--- src/rtl/shift8_ctrl_if.sv ---
// Command/result bundle for shift8_ctrl: the master issues start/d_in/op/amt,
// the slave returns q/busy/done.
interface shift8_ctrl_if;
  logic       start;
  logic [7:0] d_in;
  logic [1:0] op;
  logic [2:0] amt;
  logic [7:0] q;
  logic       busy;
  logic       done;

  modport master (output start, d_in, op, amt, input  q, busy, done);
  modport slave  (input  start, d_in, op, amt, output q, busy, done);
endinterface

--- src/rtl/shift8_ctrl.sv ---
// Sequential 8-bit shifter: one bit per cycle for amt cycles, then a one-cycle done pulse.
// start is only honoured in IDLE; anything arriving while busy or done is dropped.
module shift8_ctrl (
  input  logic         clk,
  input  logic         reset,
  shift8_ctrl_if.slave bus
);
  typedef enum logic [1:0] {IDLE, SHIFT, DONE} state_t;
  typedef enum logic [1:0] {SEL_HOLD, SEL_LEFT, SEL_RIGHT, SEL_LOAD} sel_t;

  state_t     state_q;
  logic [7:0] q_q;
  logic [7:0] q_d;
  logic [2:0] cnt_q;
  logic [1:0] op_q;
  logic       busy_q;
  logic       done_q;

  sel_t       sel;
  logic [7:0] left_src;
  logic [7:0] right_src;

  always_comb begin
    sel = SEL_HOLD;
    if (state_q == IDLE && bus.start) begin
      sel = SEL_LOAD;
    end else if (state_q == SHIFT) begin
      sel = (op_q == 2'b01) ? SEL_LEFT : SEL_RIGHT;
    end
  end

  // Neighbour taps per bit; the top bit of the right tap is the sign only for ASR.
  assign left_src  = {q_q[6:0], 1'b0};
  assign right_src = {(op_q == 2'b11) & q_q[7], q_q[7:1]};

  for (genvar i = 0; i < 8; i++) begin : g_bit
    assign q_d[i] = (sel == SEL_LOAD)  ? bus.d_in[i] :
                    (sel == SEL_LEFT)  ? left_src[i] :
                    (sel == SEL_RIGHT) ? right_src[i] :
                                         q_q[i];
  end

  always_ff @(posedge clk or posedge reset) begin
    if (reset) begin
      state_q <= IDLE;
      q_q     <= 8'h00;
      cnt_q   <= 3'd0;
      op_q    <= 2'b00;
      busy_q  <= 1'b0;
      done_q  <= 1'b0;
    end else begin
      q_q <= q_d;
      case (state_q)
        IDLE: begin
          if (bus.start) begin
            op_q  <= bus.op;
            cnt_q <= bus.amt;
            if (bus.amt == 3'd0 || bus.op == 2'b00) begin
              state_q <= DONE;
              done_q  <= 1'b1;
            end else begin
              state_q <= SHIFT;
              busy_q  <= 1'b1;
            end
          end
        end
        SHIFT: begin
          if (cnt_q != 3'd0) begin
            cnt_q <= cnt_q - 3'd1;
          end
          if (cnt_q <= 3'd1) begin
            state_q <= DONE;
            busy_q  <= 1'b0;
            done_q  <= 1'b1;
          end
        end
        DONE: begin
          state_q <= IDLE;
          done_q  <= 1'b0;
        end
        default: begin
          state_q <= IDLE;
          busy_q  <= 1'b0;
          done_q  <= 1'b0;
        end
      endcase
    end
  end

  assign bus.q    = q_q;
  assign bus.busy = busy_q;
  assign bus.done = done_q;
endmodule

--- src/flat_wrapper.sv ---
// flat-port wrapper written by rule: the top's interface ports become plain ports
module shift8_ctrl_flat 
  (clk, reset, bus_start, bus_d_in, bus_op, bus_amt, bus_q, bus_busy, bus_done);
  shift8_ctrl_if bus_i ();
  input  logic clk;
  input  logic reset;
  input wire logic [$bits(bus_i.start)-1:0] bus_start;
  input wire logic [$bits(bus_i.d_in)-1:0] bus_d_in;
  input wire logic [$bits(bus_i.op)-1:0] bus_op;
  input wire logic [$bits(bus_i.amt)-1:0] bus_amt;
  output wire logic [$bits(bus_i.q)-1:0] bus_q;
  output wire logic [$bits(bus_i.busy)-1:0] bus_busy;
  output wire logic [$bits(bus_i.done)-1:0] bus_done;
  assign bus_i.start = bus_start;
  assign bus_i.d_in = bus_d_in;
  assign bus_i.op = bus_op;
  assign bus_i.amt = bus_amt;
  assign bus_q = bus_i.q;
  assign bus_busy = bus_i.busy;
  assign bus_done = bus_i.done;
  shift8_ctrl u_core (.clk(clk), .reset(reset), .bus(bus_i));
endmodule
--- config.mk ---
export PLATFORM = asap7
export DESIGN_NAME = shift8_ctrl_flat
export DESIGN_NICKNAME = d
export VERILOG_FILES = /design/src/rtl/shift8_ctrl_if.sv /design/src/rtl/shift8_ctrl.sv /design/src/flat_wrapper.sv
export SDC_FILE = /design/constraint.sdc
export NUM_CORES = 1
export LEC_CHECK = 0
export ABC_AREA = 1
export BUFFER_PORTS_ARGS = -buffer_cell BUFx2_ASAP7_75t_R
export CAP_MARGIN = 30
export CORE_ASPECT_RATIO = 0.9
export CORE_MARGIN = 2
export CORE_UTILIZATION = 54
export CORNER = TC
export CTS_CLUSTER_DIAMETER = 20
export CTS_CLUSTER_SIZE = 30
export DETAILED_ROUTE_END_ITERATION = 8
export GPL_ROUTABILITY_DRIVEN = 1
export GPL_TIMING_DRIVEN = 0
export MAX_ROUTING_LAYER = M5
export PLACE_DENSITY = 0.81
export SLEW_MARGIN = 0
export SYNTH_ARGS = -nofsm -noshare
export SYNTH_HDL_FRONTEND = slang
export SYNTH_SLANG_ARGS = --single-unit
--- constraint.sdc ---
# times in ps, capacitances in fF
create_clock -name clk -period 310 [get_ports clk]
set_input_delay 62 -clock clk [delete_from_list [all_inputs] [get_ports clk]]
set_output_delay 62 -clock clk [all_outputs]
set_load 5 [all_outputs]
# ---- After elaboration in Yosys (flattened, before gate mapping)
# Index checks and enable logic that the tools add are counted.
dict set report word_totals {
  reg_bits 17
  input_bits 16
  elab_cells 77
}
dict set report op_classes {
  add_sub_neg 1
  magnitude_cmp 1
  eq_ne 12
  mux 42
  bitwise_logic 2
  n_reduce_logical 13
}
# operator count
set ops {}
lappend ops {{1-bit 2-to-1 mux} 30}
lappend ops {{2-bit 2-to-1 mux} 6}
lappend ops {{2-bit inequality test (second input constant)} 5}
lappend ops {{2-bit equality test (second input constant)} 4}
lappend ops {{2-bit by 1-bit equality test with 1-bit output (second input constant)} 3}
lappend ops {{3-bit 2-to-1 mux} 2}
lappend ops {{3-bit one-hot mux with 2 select lines} 1}
lappend ops {{3-bit AND reduction} 2}
lappend ops {{3-bit nonzero test} 2}
lappend ops {{2-bit logical NOT} 2}
lappend ops {{2-bit one-hot mux with 2 select lines} 1}
lappend ops {{2-bit AND reduction} 2}
lappend ops {{4-bit AND reduction} 1}
lappend ops {{3-bit by 1-bit less-or-equal comparator with 1-bit output (second input constant)} 1}
lappend ops {{3-bit logical NOT} 1}
lappend ops {{1-bit one-hot mux with 3 select lines} 1}
lappend ops {{3-bit by 1-bit subtractor with 3-bit output (second input constant)} 1}
lappend ops {{1-bit one-hot mux with 2 select lines} 1}
lappend ops {{2-bit nonzero test} 1}
lappend ops {{1-bit AND} 1}
lappend ops {{1-bit logical AND} 1}
lappend ops {{1-bit logical OR} 1}
lappend ops {{1-bit NOT} 1}

# ---- Logic depth before layout (Yosys ltp)
dict set report depth {
  ltp_word 8
  depth_mapped 7
}

# ---- Worst setup path before layout
# No wires, ideal clock.
dict set report synth_path {
  kind {flip-flop to flip-flop}
  from {register u_core.state_q[0]}
  to {register u_core.cnt_q[1]}
  arrival_time_ps 190.5
  required_time_ps 282.1
  setup_slack_ps 91.6
  stages_incl_launch_ff 7
  synth_period_minus_slack_ps 218.4
  path_cell_list {DFFASRHQNx1 -> INVx2 -> NAND2x1 -> BUFx6f -> OAI21x1 -> NAND2x1 -> OAI21x1}
}
dict set report synth_between {
  elab_chain_cells 3
}
# element line
set synth_rtl {}
lappend synth_rtl {{start, declared} shift8_ctrl.sv:11} ;# state_t state_q;
lappend synth_rtl {{start signal, assigned} shift8_ctrl.sv:45} ;# state_q <= IDLE;
lappend synth_rtl {{start signal, assigned} shift8_ctrl.sv:59} ;# state_q <= DONE;
lappend synth_rtl {{start signal, assigned} shift8_ctrl.sv:62} ;# state_q <= SHIFT;
lappend synth_rtl {{2-bit by 1-bit equality test with 1-bit output / 2-bit logical NOT (equally long branches)} shift8_ctrl.sv:53} ;# case (state_q)
lappend synth_rtl {{2-bit inequality test (no source line) / 2-bit nonzero test (equally long branches)} n/a}
lappend synth_rtl {{3-bit AND reduction (no source line)} n/a}
lappend synth_rtl {{end signal, assigned} shift8_ctrl.sv:57} ;# cnt_q <= bus.amt;
lappend synth_rtl {{end signal, assigned} shift8_ctrl.sv:69} ;# cnt_q <= cnt_q - 3'd1;
lappend synth_rtl {{end, declared} shift8_ctrl.sv:14} ;# logic [2:0] cnt_q;
# Parallel ways exist; a longest one is shown, timed or not.
# A chain may end at the register's enable or synchronous reset.

# ---- Final worst setup path
dict set report layout_path {
  from {register u_core.q_q[2] (netlist: u_core.bus.q[2])}
  to {output bus_q[2]}
}
# element line
set layout_lines {}
lappend layout_lines {{start, declared} shift8_ctrl.sv:12} ;# logic [7:0] q_q;
lappend layout_lines {{start signal, assigned} shift8_ctrl.sv:52} ;# q_q <= q_d;
lappend layout_lines {{end, declared} flat_wrapper.sv:11} ;# output wire logic [$bits(bus_i.q)-1:0] bus_q;
# No word-level cell between the ends.

==> flow_summary_export.csv <==
group,metric,value,unit
run_status,status,"complete, no violations",
clocking,cts_setup_buffers,0,
setup_path,end_kind,"primary output",
synth,netlist_top_cells_area,"DFFASRHQNx1 35%, OAI21x1 12%, NAND2x1 10%, AOI21x1 7.0%, AO21x1 5.8%",
global_routing,grt_pass1_vias,1271,
routing,drc_errors,0,
clocking,cts_buffer_depth,2,
global_routing,grt_start_max_net_pins,18,
clocking,cts-hold-fix-buffers,0,
global_routing,grt_pass1_wl,581,µm
die,die-area,96.4,µm²
routing,wl_m4,35,µm
sta,max-slew-margin-rel,0.550,
setup_path,startpoint,"u_core.bus.q[2]",
sta,finalSetupViolations,0,
sta,drv_slew,0,
setup_path,cp_data_arrival_time,182,ps
die,row_count,19,
synth,yosys.area.top_type_share,0.353,
sta,fmax,4100,MHz
setup_path,r2r_slack,82,ps
finish,diodes,0,
finish,design_area,22.2,µm²
global_routing,grt_overflow,0,
setup_path,timing.rr.start,"u_core.state_q[0]",
die,initial_core_util,0.588,
setup_path,rr_worst_depth,6,
synth,seq_area_frac_synth,0.353,
synth,synthArstFlopShare,1.00,
sta,rsz0062_at_grt,"no",
pwr,swShare,0.511,
synth,avgSynthCellArea,0.128,µm²
setup_path,r2r-end,"u_core.cnt_q[0]",
hold_path,worst_hold_startpoint,"bus_op[0]",
pwr,p_leak,14.1,nW
sta,tns,0,ps
pwr,seq_power_share,0.289,
global_routing,grt_util_m4,0.0175,
routing,drt_first_pass_iters,2,
pwr,powerDensity,23300,nW/µm²
setup_path,crit_type,"flip-flop to primary output",
synth,synth_top_area_cell,"DFFASRHQNx1",
routing,wl_m2,146,µm
synth,synth_cell_types,18,
synth,ys.flop_type,"DFFASRHQNx1",
synth,ys_ff_latch,17,
synth,syn-instance-count,143,
die,core,31.0,µm²
routing,vias_per_cell,5.89,
routing,wl_per_cell,1.58,µm
placement,dpl_cell_area,21.9,µm²
synth,yosysWarningCount,1,
routing,num_vias,1332,
placement,io_buffers,25,
finish,layout-drive-gt1-share,0.223,
pwr,irDropWorstVdd,4.77,mV
routing,postRouteAntennaNets,0,
hold_path,hold_path_class,"primary input to flip-flop",
placement,detailed_place_hpwl,290,µm
die,dieHeight,9.52,µm
global_routing,grt.busiest_layer,"M2",
global_routing,m2_usage,0.112,
pwr,intPower,253,µW
clocking,cts_resized,0,
clocking,insertion_delay,44,ps
pwr,switchingPower,264,µW
sta,period_share,0.787,
finish,fin_nets,205,
sta,clock_skew,2.52,ps
clocking,cts-root-buf,"BUFx2",
routing,wl_m3,157,µm
setup_path,cp-start-kind,"flip-flop",
sta,period_needed,244,ps
pwr,p_clk_frac,0.065,
sta,worst_slew_pin_slew,144,ps
global_routing,use_m3,0.0826,
synth,synth_most_common_cell,"INVx1",
finish,synthToLayoutAreaGrowth,21.5,%
setup_path,cp_max_fo,3,
setup_path,required,248,ps
clocking,path_clk_slew,30,ps
sta,timing_hold_violations_final,0,
die,ios,26,
clocking,cts_buffers,3,
clocking,cts_tree,"done",
placement,gp_congestion,0.554,
synth,syn_area,18.3,µm²
setup_path,critPathCapture,"bus_q[2]",
clocking,cts.sinks,17,
run,max_cap_viol_count,0,
die,die_w,10.1,µm
routing,wirelength,358,µm
pwr,combPwrFrac,0.646,
global_routing,grtUsageTotal,0.0609,
synth,synthTopCellsByCount,"23 x INVx1, 21 x NAND2x1, 19 x OAI21x1",
routing,drtIter0Drc,18,
clocking,htree_levels,1,
cell families after synthesis:
family | count (synthesis) | synth area share
DFF | 17 | 0.353
and+or+nand+nor | 50 | 0.264
AOI/OAI and AO/OA | 43 | 0.255
xor gates and xnor gates | 1 | 0.00879
buffers and inverters | 31 | 0.117
other | 1 | 0.00240
power groups by stage:
stage          logic [mW]  registers [mW]  clock network, mW
4_1_cts             0.336           0.149             0.0341
5_1_grt             0.350           0.152             0.0361
3_3_place_gp        0.330           0.150                  0
6_report            0.334           0.149             0.0335
2_1_floorplan       0.288           0.146                  0
3_5_place_dp        0.335           0.151                  0
worst max-delay path, stage by stage, from the launching register on:
cell         delay [ps]
DFFASRHQNx1          80
INVx1                24
BUFx2                32
final cells by class:
type,count,area [µm²]
plain buffers,6,0.991
clock buffers,4,0.292
fillers,172,8.85
inverters,25,1.15
multi-input cells,94,9.62
flip-flops and latches,17,6.44
well taps,38,1.11
tie cells,17,0.744
repair buffers,25,1.82
placed cells by master, fill, tap and decap left out:
| cell type | instances |
|---|---|
| DFFASRHQNx1 | 17 |
| INVx2 | 1 |
| AND3x1 | 5 |
| NOR2x1 | 12 |
| XOR2x2 | 1 |
| NAND2x1 | 21 |
| BUFx6f | 5 |
| TIEHIx1 | 17 |
| NAND3x1 | 6 |
| AO21x1 | 12 |
| OR3x1 | 3 |
| BUFx2 | 29 |
| BUFx12f | 1 |
| OAI21x1 | 19 |
| INVx4 | 1 |
| AND2x2 | 3 |
| INVx1 | 23 |
| AOI21x1 | 11 |
| AO21x2 | 1 |
worst min-delay path by stage:
stage                 endpoint  slack (ps)  cells after the start
2_1_floorplan  u_core.cnt_q[0]          70                      2
3_3_place_gp   u_core.bus.done          69                      3
3_5_place_dp   u_core.bus.done          69                      3
4_1_cts         u_core.op_q[0]          36                      2
5_1_grt         u_core.op_q[0]          33                      2
6_report        u_core.op_q[0]          37                      2
per-stage QoR:
stage	setup WS, ps	hold slack [ps]	std cells	total power, mW	util
after floorplan	91.6	69.5	159	0.434	-
after global placement	83.6	68.6	222	0.480	0.705
after detailed placement	82.8	69.0	222	0.486	0.705
after CTS	65.8	35.9	226	0.519	0.715
after global routing	61.5	33.3	226	0.538	0.715
final	66.1	36.7	226	0.517	0.715
layer usage:
layer  up-vias  part of all wire
M4          19             0.098
M5           0             0.050
M2         711              0.41
M3          76              0.44
M7           -                 0
M6           0                 0
M1         526                 -
registers in the layout (all words and copies together) (netlist names):
| register | flops |
|---|---|
| u_core.state_q | 2 |
| u_core.bus.q | 8 |
| u_core.bus.busy | 1 |
| u_core.op_q | 2 |
| u_core.cnt_q | 3 |
| u_core.bus.done | 1 |
(Power assumes the default switching activity.)
